**config.mk**
```make
export PLATFORM = asap7
export DESIGN_NAME = kvosic_counter_ctrl
export DESIGN_NICKNAME = d
export VERILOG_FILES = /design/src/rtl/kvosic_ctrl_pkg.sv /design/src/rtl/kvosic_prescaler.sv /design/src/rtl/kvosic_counter_ctrl.sv
export SDC_FILE = /design/constraint.sdc
export NUM_CORES = 1
export LEC_CHECK = 0
export CORE_MARGIN = 2.5
export CORE_UTILIZATION = 50
export CORNER = WC
export DETAILED_ROUTE_END_ITERATION = 6
export DONT_BUFFER_PORTS = 1
export PLACE_DENSITY_LB_ADDON = 0.3
export SYNTH_ARGS = -nofsm -noshare
export SYNTH_HDL_FRONTEND = slang
export SYNTH_SLANG_ARGS = --single-unit
```
**constraint.sdc**
```tcl
# times in ps, capacitances in fF
create_clock -name clk -period 365 [get_ports clk]
set_input_delay 73 -clock clk [delete_from_list [all_inputs] [get_ports clk]]
set_output_delay 73 -clock clk [all_outputs]
set_load 0.5 [all_outputs]
```
**src/rtl/kvosic_ctrl_pkg.sv**
```systemverilog
// Shared opcode and state encodings for the kvosic counter sequencer.
package kvosic_ctrl_pkg;
  localparam logic [2:0] OP_NOP       = 3'd0;
  localparam logic [2:0] OP_LOAD      = 3'd1;
  localparam logic [2:0] OP_RUN       = 3'd2;
  localparam logic [2:0] OP_STOP      = 3'd3;
  localparam logic [2:0] OP_SET_PRESC = 3'd4;
  localparam logic [2:0] OP_RUN_TO    = 3'd5;
  localparam logic [2:0] OP_STEP      = 3'd6;

  localparam logic [2:0] ST_IDLE   = 3'd0;
  localparam logic [2:0] ST_RUN    = 3'd1;
  localparam logic [2:0] ST_RUN_TO = 3'd2;
  localparam logic [2:0] ST_LOAD   = 3'd3;
  localparam logic [2:0] ST_STEP   = 3'd4;

  localparam int PRESC_DEFAULT = 0;
endpackage

```
**src/rtl/kvosic_prescaler.sv**
```systemverilog
// Step-rate divider: tick whenever the count has reached the reload value.
module kvosic_prescaler #(
  parameter int PRESC_W = 4
) (
  input  logic               clk,
  input  logic               rst_n,
  input  logic               en,
  input  logic               clear,
  input  logic [PRESC_W-1:0] reload,
  output logic               tick
);
  logic [PRESC_W-1:0] count;

  // >= rather than == so a reload lowered below the live count wraps immediately
  assign tick = (count >= reload);

  always_ff @(posedge clk) begin
    if (!rst_n)     count <= '0;
    else if (clear) count <= '0;
    else if (en)    count <= tick ? '0 : count + 1'b1;
  end
endmodule

```
**src/rtl/kvosic_counter_ctrl.sv**
```systemverilog
// Command sequencer driving the kvosic counter's step/direction/load controls.
module kvosic_counter_ctrl #(
  parameter int WIDTH         = 4,
  parameter int PRESC_W       = 4,
  parameter int PRESC_DEFAULT = kvosic_ctrl_pkg::PRESC_DEFAULT
) (
  input  logic             clk,
  input  logic             rst_n,
  input  logic             ena,
  input  logic             cmd_valid,
  output logic             cmd_ready,
  input  logic [2:0]       cmd_op,
  input  logic [WIDTH-1:0] cmd_arg,
  input  logic [WIDTH-1:0] cnt_value,
  output logic             cnt_en,
  output logic             cnt_up,
  output logic             cnt_load,
  output logic [WIDTH-1:0] cnt_load_val,
  output logic             busy,
  output logic             done
);
  import kvosic_ctrl_pkg::*;

  logic [2:0]         state;
  logic [PRESC_W-1:0] reload;
  logic [WIDTH-1:0]   target;
  logic               done_q;
  logic               tick;
  logic               accept;
  logic               match;
  logic               run_cmd;
  logic               running;

  assign cmd_ready = ena & rst_n & (state != ST_LOAD) & (state != ST_STEP);
  assign accept    = cmd_valid & cmd_ready;
  assign match     = (cnt_value == target);
  assign running   = (state == ST_RUN) | (state == ST_RUN_TO);
  assign run_cmd   = accept & ((cmd_op == OP_RUN) | (cmd_op == OP_RUN_TO));
  assign busy      = (state != ST_IDLE);
  assign cnt_load  = ena & (state == ST_LOAD);
  assign done      = ena & done_q;

  always_comb begin
    cnt_en = 1'b0;
    if (ena) begin
      case (state)
        ST_RUN:    cnt_en = tick;
        ST_RUN_TO: cnt_en = tick & ~match;
        ST_STEP:   cnt_en = 1'b1;
        default:   cnt_en = 1'b0;
      endcase
    end
  end

  kvosic_prescaler #(.PRESC_W(PRESC_W)) u_presc (
    .clk    (clk),
    .rst_n  (rst_n),
    .en     (ena & running),
    .clear  (run_cmd),
    .reload (reload),
    .tick   (tick)
  );

  always_ff @(posedge clk) begin
    if (!rst_n) begin
      state        <= ST_IDLE;
      reload       <= PRESC_W'(PRESC_DEFAULT);
      target       <= '0;
      done_q       <= 1'b0;
      cnt_up       <= 1'b1;
      cnt_load_val <= '0;
    end else if (ena) begin
      done_q <= 1'b0;
      case (state)
        ST_LOAD, ST_STEP: state <= ST_IDLE;
        ST_RUN_TO: if (match) begin
          state  <= ST_IDLE;
          done_q <= 1'b1;
        end
        default: ;
      endcase
      // an accepted command overrides whatever the current state decided
      if (accept) begin
        case (cmd_op)
          OP_LOAD: begin
            state        <= ST_LOAD;
            cnt_load_val <= cmd_arg;
          end
          OP_RUN: begin
            state  <= ST_RUN;
            cnt_up <= cmd_arg[0];
          end
          OP_STOP:      state  <= ST_IDLE;
          OP_SET_PRESC: reload <= PRESC_W'(cmd_arg);
          OP_RUN_TO: begin
            state  <= ST_RUN_TO;
            target <= cmd_arg;
          end
          OP_STEP: begin
            state  <= ST_STEP;
            cnt_up <= cmd_arg[0];
          end
          default: ;
        endcase
      end
    end
  end
endmodule
```
# Word level (Yosys, flattened, before mapping)
# Cells that the tools add are included.
[word_totals] ff_bits=21 latch_bits=0 mem_bits_rw=0 rom_bits=0 out_inout_bits=10 elab_cells=52 memories=0
[op_classes] add_sub_neg=1 n_mul=0 div=0 n_lt_le_gt_ge=1 n_eq_ne=13 shift=0 n_mux=9 n_bitwise=13 n_reduce_logical=8
[op_table] cell="3-bit case mux with 5 select lines" count=1
[op_table] cell="3-bit by 2-bit equality test with 1-bit output, second input constant" count=4
[op_table] cell="3-bit equality test, second input constant" count=4
[op_table] cell="3-bit AND reduction" count=4
[op_table] cell="1-bit bitwise AND" count=9
[op_table] cell="3-bit by 1-bit equality test with 1-bit output, second input constant" count=2
[op_table] cell="3-bit two-way mux" count=2
[op_table] cell="3-bit case mux with 2 select lines" count=1
[op_table] cell="2-bit OR reduction" count=3
[op_table] cell="4-bit by 1-bit adder with 4-bit output, second input constant" count=1
[op_table] cell="4-bit equality test" count=1
[op_table] cell="4-bit greater-or-equal comparator" count=1
[op_table] cell="4-bit two-way mux" count=1
[op_table] cell="1-bit two-way mux" count=3
[op_table] cell="3-bit by 2-bit inequality test with 1-bit output, second input constant" count=1
[op_table] cell="3-bit inequality test, second input constant" count=1
[op_table] cell="1-bit case mux with 3 select lines" count=1
[op_table] cell="3-bit nonzero test" count=1
[op_table] cell="1-bit NOT" count=2
[op_table] cell="1-bit OR" count=2

# Logic depth before layout (Yosys ltp)
# Gate-level depths: netlist (run 1).
[depth] ltp_word=6 ltp_mapped=7 mapped_depth_nobuf=5

# Hierarchy
# From an unflattened synthesis (run 1), not the netlist that was laid out.
[unflattened] cells_unflattened=165 hier_area_um2=19.785
[modules_own_cells] mod="kvosic_counter_ctrl" n_inst=1 cells_each=137 area_per_inst_um2=16.155 seq_area_each_um2=4.957
[modules_own_cells] mod="kvosic_prescaler" n_inst=1 cells_each=28 area_per_inst_um2=3.630 seq_area_each_um2=1.166

# Least setup slack after synthesis (run 1)
# OpenSTA, ideal clock, no wires.
[synth_path] path_kind="reg2reg" startpoint="register state[1]" endpoint="register cnt_load_val[1]" arrival_time_ps=361.1 setup_slack_ps=-22.9 path_stages_with_launch=8 path_cell_list="DFFHQNx1 > INVx2 > OR3x2 > AND4x1 > BUFx6f > NAND2x1 > OA211x2 > BUFx6f"
[synth_between] elab_chain_cells=5 word_cells_on_any_way=6 cone_classes="2 x eq/ne; 3 x bitwise; 1 x reduce/logical"
[synth_lines] element="start: declaration" line_no="kvosic_counter_ctrl.sv:24" text="logic [2:0] state;"
[synth_lines] element="start signal: assignment" line_no="kvosic_counter_ctrl.sv:66" text="state <= ST_IDLE;"
[synth_lines] element="start signal: assignment" line_no="kvosic_counter_ctrl.sv:75" text="ST_LOAD, ST_STEP: state <= ST_IDLE;"
[synth_lines] element="start signal: assignment" line_no="kvosic_counter_ctrl.sv:77" text="state <= ST_IDLE;"
[synth_lines] element="3-bit by 2-bit inequality test with 1-bit output" line_no="kvosic_counter_ctrl.sv:34" text="assign cmd_ready = ena & rst_n & (state != ST_LOAD) & (state != ST_STEP);"
[synth_lines] element="1-bit bitwise AND" line_no="kvosic_counter_ctrl.sv:34"
[synth_lines] element="1-bit bitwise AND (*)" line_no="kvosic_counter_ctrl.sv:34"
[synth_lines] element="1-bit bitwise AND (*)" line_no="kvosic_counter_ctrl.sv:35" text="assign accept = cmd_valid & cmd_ready;"
[synth_lines] element="3-bit AND reduction (no line) (*)"
[synth_lines] element="end signal: assignment" line_no="kvosic_counter_ctrl.sv:87" text="cnt_load_val <= cmd_arg;"
[synth_lines] element="end: declaration" line_no="kvosic_counter_ctrl.sv:18" text="output logic [WIDTH-1:0] cnt_load_val,"
# Mark *: on every way between the ends. The rest lies on a longest branch, timed or not.
# A chain may end at the register's enable or synchronous reset.

# Worst setup path after layout (run 1)
[layout_path] startpoint="register target[1]" endpoint="output cnt_en"
[layout_between] elab_chain_cells=5
[layout_lines] element="start: declaration" line_no="kvosic_counter_ctrl.sv:26" text="logic [WIDTH-1:0] target;"
[layout_lines] element="start signal: assignment" line_no="kvosic_counter_ctrl.sv:97" text="target <= cmd_arg;"
[layout_lines] element="4-bit equality test" line_no="kvosic_counter_ctrl.sv:36" text="assign match = (cnt_value == target);"
[layout_lines] element="1-bit NOT" line_no="kvosic_counter_ctrl.sv:48" text="ST_RUN_TO: cnt_en = tick & ~match;"
[layout_lines] element="1-bit bitwise AND" line_no="kvosic_counter_ctrl.sv:48"
[layout_lines] element="1-bit case mux with 3 select lines" line_no="kvosic_counter_ctrl.sv:46" text="case (state)"
[layout_lines] element="1-bit two-way mux" line_no="kvosic_counter_ctrl.sv:45" text="if (ena) begin"
[layout_lines] element="end: declaration" line_no="kvosic_counter_ctrl.sv:15" text="output logic cnt_en,"
# No other way between the ends.

==> run metrics, run 1 <==
failing checks=setup timing; CP endpoint kind=output port; row cnt=22; hpwl dp=307 um; largest net degree at the start of global routing=21; most common cell after layout, fill and taps aside=DFFHQNx1; syn avg cell area=0.1210 sq um; die height=11.26 um; core area=36.89 sq um; RSZ-0062 raised after global routing=yes; Clock Sinks=21; Overflow after GRT=0; Placer Congestion=0.5062; starting density of the core=53.16%; Rel. slew slack=70.37%; final wirelength=399 um; crit path max fanout=3; CTS tree=built; Total GRT Usage=3.854%; Hold/Removal Path Class=input port to flop; Min-Delay Path Depth=2; vias in the first global route=1,365; Yosys top cell area share=31.23%; Clock Tree Root=BUFx2; drt via density=6.498; R2R Setup Slk=-21 ps; share of layout cells above drive strength 1=43.86%; # placed instances=200; hold_sp=ena; Area Growth Syn to Fin=13.83%; crit path kind=flop to output port; clock skew=7.237 ps; reg2reg end=target[1]; Synthesis Warnings=1; Worst Max-Slew Pin Slew=94.81 ps; Inserted Diodes=0; Hold Fails Final Rpt=0; main area contributors after synthesis=DFFHQNx1, AO21x1, OA211x2, BUFx6f, INVx1; Fin Setup TNS=-281.2 ps; CTS Buf Count=3; Setup WS post-layout=-80.64 ps; number of remaining DRC errors=0; area of the mapped netlist=19.61 sq um; register area share after synthesis=31.23%; Post-DRT Antenna Nets=0; maximum clock rate=2244 MHz; worst skew pair latency=74 ps; Pre-antenna DRT Iters=3; post-layout min period=445.6 ps; Die Footprint=126.8 sq um; first-pass GRT wire length=626 um; CP Data Required Time=292 ps; Syn Inst Count=162; IO buf count=0; Syn Nets=177; worst vdd rail ir drop=2.021 mV; final slew viol count=0; Initial DRC Count=33; Final Non-Filler Cells=215; period utilisation layout=122.1%; crit path launch type=flop; Die Wd=11.26 um; CTS H-Tree Depth=1; flops & latches, synth=21; CTS max path bufs=2; Synth area leader=DFFHQNx1; library cells used by synthesis=29; WL/cell=1.856 um; Ports=25; Pwr per Cell Area=5306 nW/um^2; max_cap viols=0; total power=118.4 uW; FF-to-FF path depth=8; Crit path arrival time=373 ps; Hold WS=5.919 ps; final setup vio count=12; Lkg Pwr=297.8 nW; RR Startpoint=state[1]; hold-critical path endpoint=state[2]; NumNets Final=187; Reg clk slew, reported paths=64 ps; via count of the routed design=1,397; status=finished with violations; highest-count cells in the layout ignoring fill and taps=DFFHQNx1, INVx1, AO21x1
repair_timing:
item / in CTS / in global routing
pin swaps: 14 / 5
hold endpoints to repair: 1 / 2
gates resized for setup: 10 / 3
setup endpoints to repair: 16 / 16
setup buffers: 4 / 3
hold buffers: 1 / 2
gates cloned: 1 / 0
through the flow:
| stage | setup WS, ps | area, sq um | util [%] |
|---|---|---|---|
| after floorplan | -19.03 | 19.73 | - |
| after global placement | 2.850 | 20.08 | 54.43 |
| after detailed placement | -0.3985 | 20.08 | 54.43 |
| after CTS | -82.67 | 21.87 | 59.29 |
| after global routing | -94.50 | 22.32 | 60.51 |
| final | -80.64 | 22.32 | 60.51 |
state kept, by name (all words and copies together) (netlist names):
name	cells
done_q	1
cnt_load_val	4
reload	4
u_presc.count	4
state	3
target	4
cnt_up	1
power breakdown:
part	switching, mW	internal (mW)	total (mW)
clock network	0.0183	0.0281	0.0465
registers	0.000580	0.0546	0.0553
logic	0.00758	0.00890	0.0167
total	0.0265	0.0917	0.118
final cells by class:
type	count	area, sq um
fill	190	14.57
multi-input combinational	102	11.21
sequential	21	6.124
timing repair buffer	21	1.997
tap	44	1.283
inverter	23	1.050
clock buffer	4	0.6561
cell families after synthesis:
| kind of cell | after synthesis | share of synthesized area [%] |
|---|---|---|
| compound gates | 45 | 25.50 |
| xor+xnor | 5 | 4.164 |
| buf+inv | 40 | 14.65 |
| simple gates | 51 | 24.46 |
| flops | 21 | 31.23 |
worst max path at each step:
stage,from,to,slack [ps],cells after the start
after floorplan,state[1],reload[3],-19,7
after global placement,target[2],cnt_en,3,5
after detailed placement,state[1],cnt_load_val[3],-0.4,5
after CTS,target[1],cnt_en,-83,5
after global routing,target[1],cnt_en,-94,5
final,target[1],cnt_en,-81,5
per-layer routing:
metal / global-route usage (%) / share of wire [%] / wire length (um) / vias to the layer above
M1: - / - / - / 567
M2: 6.888 / 34 / 137 / 741
M3: 7.616 / 46 / 185 / 74
M4: 3.436 / 15 / 59 / 15
M5: 0.9186 / 4.3 / 17 / 0
M6: 0 / 0 / 0 / 0
M7: 0 / 0 / 0 / -
Yosys cell counts (all sizes together):
cell    number
INV         23
DFFHQN      21
AO21        18
BUF         17
OA211       11
AND4        10
AND2         9
NAND2        9
AND3         8
NOR2         5
OR3          5
OA21         4
XOR2         4
AO31         2
AO32         2
AOI21        2
OA22         2
OAI21        2
OR2          2
OR4          2
AO221        1
AO22         1
NAND3        1
XNOR2        1
worst max-delay path: stages, from the launching register on:
cell and delay, ps:
DFFHQNx1 99, XOR2x2 58, AND4x2 58, NOR2x1 20, AO21x1 33, AO21x1 32
Note: power is estimated with default switching activity, not from simulation.
==> run 2, diff against run 1 <==
--- a/config.mk
+++ b/config.mk
@@ -10,2 +10,3 @@
 export CORNER = WC
+export CTS_CLUSTER_SIZE = 30
 export DETAILED_ROUTE_END_ITERATION = 6
==> constraint.sdc (replaced) <==
# times in ps, capacitances in fF
create_clock -name clk -period 365 [get_ports clk]
set_input_delay 54.75 -clock clk [delete_from_list [all_inputs] [get_ports clk]]
set_output_delay 54.75 -clock clk [all_outputs]
set_load 0.5 [all_outputs]
==> run metrics, run 2 (synthesis gave the netlist of run 1 again) <==
crit path kind=flop to output port (unchanged); Rel. slew slack=68.80% (was 70.37%); Clock Tree Root=BUFx2 (unchanged); Crit path arrival time=368 ps (was 373 ps); Hold/Removal Path Class=input port to flop (unchanged); Post-DRT Antenna Nets=0 (unchanged); Placer Congestion=0.4950 (was 0.5062); crit path launch type=flop (unchanged); Min-Delay Path Depth=2 (unchanged); Area Growth Syn to Fin=17.10% (was 13.83%); Worst Max-Slew Pin Slew=99.83 ps (was 94.81 ps); Multi-input gate area=11.23 sq um (was 11.21 sq um); row cnt=22 (unchanged); WL/cell=1.929 um (was 1.856 um); worst skew pair latency=74 ps (about the same); first-pass GRT wire length=646 um (was 626 um); Fin Setup TNS=-272.3 ps (was -281.2 ps); Die Footprint=126.8 sq um (unchanged); most common cell after layout, fill and taps aside=BUFx2 (was DFFHQNx1); CTS max path bufs=2 (unchanged); fillers=182 (was 190); hpwl dp=300 um (was 307 um); CP max stage delay=96 ps (was 99 ps); final wirelength=436 um (was 399 um); highest-count cells in the layout ignoring fill and taps=BUFx2, DFFHQNx1, INVx1 (was DFFHQNx1, INVx1, AO21x1); Pre-antenna DRT Iters=3 (unchanged); core area=36.89 sq um (unchanged); total power=120.9 uW (was 118.4 uW); cell mode on critical path=AO21x1 (unchanged); critical path's slowest cell=DFFHQNx1 (unchanged); Clock Sinks=21 (unchanged); largest net degree at the start of global routing=14 (was 21); vias in the first global route=1,375 (was 1,365); post-layout min period=423.1 ps (was 445.6 ps); CP endpoint kind=output port (unchanged); starting density of the core=53.16% (unchanged); Reg clk slew, reported paths=64 ps (about the same); worst vdd rail ir drop=2.112 mV (was 2.021 mV); via count of the routed design=1,485 (was 1,397); IO buf count=0 (unchanged); Inserted Diodes=0 (unchanged); clock skew=7.447 ps (was 7.237 ps); CTS Buf Count=3 (unchanged); maximum clock rate=2363 MHz (was 2244 MHz); crit-path cells=XOR2x2 > AND4x2 > NOR2x1 > AO21x1 > AO21x1 (unchanged); Die Wd=11.26 um (unchanged); NumNets Final=198 (was 187); final setup vio count=21 (was 12); FF-to-FF path depth=7 (was 8); Pwr per Cell Area=5267 nW/um^2 (was 5306 nW/um^2); share of layout cells above drive strength 1=47.25% (was 43.86%); Overflow after GRT=0 (unchanged); Setup WS post-layout=-58.14 ps (was -80.64 ps); CTS tree=built (unchanged); Layout Utilization=62.25% (was 60.51%); period utilisation layout=115.9% (was 122.1%); RSZ-0062 raised after global routing=yes (unchanged); die height=11.26 um (unchanged); Hold Fails Final Rpt=0 (unchanged); drt via density=6.571 (was 6.498); Lkg Pwr=304.0 nW (was 297.8 nW); failing checks=setup timing (unchanged); Crit. path cell count=5 (unchanged); crit path max fanout=2 (was 3); sequential cell area=6.124 sq um (unchanged); final slew viol count=0 (unchanged); max_cap viols=0 (unchanged); CTS H-Tree Depth=1 (unchanged); CP Buf/Inv Count=0 (unchanged); Ports=25 (unchanged); CP top delay family=flip-flops (unchanged); CP Data Required Time=310 ps (was 292 ps); Total GRT Usage=3.969% (was 3.854%); number of remaining DRC errors=0 (unchanged); status=finished with violations (unchanged); Initial DRC Count=40 (was 33); worst slack at placement=-9.232 ps (was -0.3985 ps)
-- run 2: layout make-up --
cell class | instances | area share [%]
multi-input cells | 102 | 48.89
flip-flops and latches | 21 | 26.67
repair buffers | 32 | 11.43
well taps | 44 | 5.587
inverters | 23 | 4.571
clock buffers | 4 | 2.857
-- run 2: where the power goes --
| group | switching [mW] | internal, mW | leakage (nW) |
|---|---|---|---|
| Combinational | 0.00918 | 0.00984 | 237 |
| Sequential | 0.000590 | 0.0546 | 54.2 |
| Clock | 0.0183 | 0.0281 | 12.7 |
| Total | 0.0280 | 0.0926 | 304 |
-- run 2: routing by layer --
metal / global-route usage (%) / vias to the layer above / wire (um)
M1: - / 590 / -
M2: 8.206 / 778 / 152
M3: 7.299 / 101 / 201
M4: 2.697 / 16 / 64
M5: 1.214 / 0 / 18
M6: 0 / 0 / 0
M7: 0 / - / 0
-- run 2: timing repair --
| action | 4_1_cts | 5_1_grt |
|---|---|---|
| endpoints found under the hold margin | 17 | 3 |
| setup buffers | 8 | 1 |
| hold buffers | 8 | 4 |
| setup endpoints to repair | 11 | 20 |
| cloned | 0 | 1 |
| gates resized for setup | 9 | 6 |
| pin swaps | 12 | 9 |
-- run 2: final timing paths --
kind / slack (ps) / from / to
setup / recovery: -58 / target[2] / cnt_en
hold / removal: 3 / rst_n / state[2]
setup reg to reg: -15 / state[1] / target[1]
hold reg to reg: 104 / u_presc.count[3] / u_presc.count[3]
-- run 2: stage by stage --
step / instance area, sq um / std cells / hold WS, ps
finish: 22.96 / 226 / 2.940
global route: 22.96 / 226 / 0.09437
CTS: 22.12 / 220 / 1.081
detailed placement: 20.06 / 200 / 62.69
global placement: 20.06 / 200 / 62.03
floorplan: 19.73 / 162 / 82.89
==> run 3, diff against run 2 <==
CORE_UTILIZATION = 35   (was 50)
==> run metrics, run 3 (synthesis gave the netlist of run 1 again) <==
status=finished with violations (unchanged); failing checks=setup timing (unchanged); clock skew=6.654 ps (was 7.447 ps); Crit path arrival time=368 ps (about the same); share of layout cells above drive strength 1=47.25% (unchanged); Placed Area=20.38 sq um (was 20.06 sq um); row cnt=26 (was 22); number of remaining DRC errors=0 (unchanged); starting density of the core=37.76% (was 53.16%); CTS Buf Count=3 (unchanged); CTS tree=built (unchanged); worst skew pair latency=72 ps (was 74 ps); largest net degree at the start of global routing=19 (was 14); Clock Sinks=21 (unchanged); Overflow after GRT=0 (unchanged); crit path kind=flop to output port (unchanged); Reg clk slew, reported paths=59 ps (was 64 ps); Area Growth Syn to Fin=17.32% (was 17.10%); max_cap viols=0 (unchanged); Total GRT Usage=3.374% (was 3.969%); period utilisation layout=115.9% (about the same); post-layout min period=423.0 ps (was 423.1 ps); NumNets Final=198 (unchanged); CTS max path bufs=2 (unchanged); Setup WS post-layout=-58.04 ps (was -58.14 ps); worst slack at placement=-3.392 ps (was -9.232 ps); final setup vio count=22 (was 21); drt via density=6.209 (was 6.571); crit path max fanout=2 (unchanged); fillers=255 (was 182); Hold Fails Final Rpt=0 (unchanged); total power=107.6 uW (was 120.9 uW); Finished Cell Area=23.01 sq um (was 22.96 sq um); WL/cell=1.991 um (was 1.929 um); final wirelength=466 um (was 436 um); maximum clock rate=2364 MHz (was 2363 MHz); Rel. slew slack=66.16% (was 68.80%); Placer Congestion=0.4938 (was 0.4950); Pwr per Cell Area=4675 nW/um^2 (was 5267 nW/um^2); via count of the routed design=1,453 (was 1,485); Inserted Diodes=0 (unchanged); RSZ-0062 raised after global routing=yes (unchanged); highest-count cells in the layout ignoring fill and taps=BUFx2, DFFHQNx1, INVx1 (unchanged); Post-DRT Antenna Nets=0 (unchanged); hpwl dp=323.1 um (was 300 um); crit path launch type=flop (unchanged); Initial DRC Count=52 (was 40); Clock Tree Root=BUFx2 (unchanged); worst vdd rail ir drop=1.717 mV (was 2.112 mV); global routing's busiest layer=M3 (was M2); CP endpoint kind=output port (unchanged); CTS H-Tree Depth=1 (unchanged); Multi-input gate area=11.33 sq um (was 11.23 sq um); Die Wd=12.49 um (was 11.26 um); first-pass GRT wire length=665 um (was 646 um); M3 Usage GRT=6.719% (was 7.299%); die height=12.49 um (was 11.26 um); most common cell after layout, fill and taps aside=BUFx2 (unchanged); Hold/Removal Path Class=input port to flop (unchanged); vias in the first global route=1,373 (was 1,375); GR Layer Usage M4=1.876% (was 2.697%); Die Footprint=155.9 sq um (was 126.8 sq um); Pre-antenna DRT Iters=3 (unchanged); Ports=25 (unchanged); Lkg Pwr=298.2 nW (was 304.0 nW); core area=51.93 sq um (was 36.89 sq um); CP Data Required Time=310 ps (about the same); sequential cell area=6.124 sq um (unchanged); final slew viol count=0 (unchanged); Worst Max-Slew Pin Slew=108.3 ps (was 99.83 ps); M2 usage=6.362% (was 8.206%); IO buf count=0 (unchanged)
-- run 3: cell types whose count changed in the layout (fill, tap and decap cells not counted), sizes merged --
cell	previous run	this run
AND3	8	9
BUF	36	35
-- run 3: final timing paths --
check / from / endpoint / slack (ps) / cells after the start
worst min register to register: u_presc.count[3] / u_presc.count[3] / 106 / 2
worst max-delay path: target[3] / cnt_en / -58 / 5
worst min-delay path: rst_n / cnt_load_val[2] / 6 / 2
worst max register to register: state[1] / cnt_load_val[3] / -16 / 7
-- run 3: metal layers --
metal / routed length, um / vias to the layer above
M3: 235 / 72
M7: 0 / -
M5: 30 / 0
M2: 153 / 768
M4: 47 / 20
M1: - / 593
M6: 0 / 0
-- run 3: stage by stage --
| stage | TNS (ps) | hold WS [ps] | std cells | utilization (%) |
|---|---|---|---|---|
| 2_1_floorplan | -153.4 | 82.89 | 162 | - |
| 3_3_place_gp | -1.669 | 62.60 | 209 | 39.25 |
| 3_5_place_dp | -23.43 | 62.62 | 209 | 39.25 |
| 4_1_cts | -152.7 | 4.113 | 227 | 43.04 |
| 5_1_grt | -549.7 | 0.8788 | 234 | 44.30 |
| 6_report | -312.4 | 6.420 | 234 | 44.30 |
-- run 3: power by group --
group / switching, mW / internal, mW / total (mW)
logic: 0.00919 / 0.0101 / 0.0195
clock network: 0.0170 / 0.0156 / 0.0327
registers: 0.000685 / 0.0546 / 0.0553
-- run 3: cell type report --
type                       instances  share of cell area [%]
tap                               52                   6.591
clock buffer                       4                   1.838
inverter                          23                   4.563
sequential                        21                   26.62
timing repair buffer              31                   11.15
multi-input combinational        103                   49.24
-- run 3: critical path, cell delays in order, from the launching register on --
cell and delay (ps):
DFFHQNx1 98, XOR2x2 57, AND4x2 58, NOR2x1 19, AO21x1 32, AO21x1 32
-- run 3: timing repair --
| action | CTS | global route |
|---|---|---|
| hold endpoints to repair | 17 | 3 |
| endpoints found under the setup margin | 17 | 23 |
| hold buffers | 7 | 4 |
| gates cloned | 1 | 1 |
| setup buffers | 6 | 2 |
| gates resized for setup | 9 | 5 |
| pin swaps | 16 | 10 |
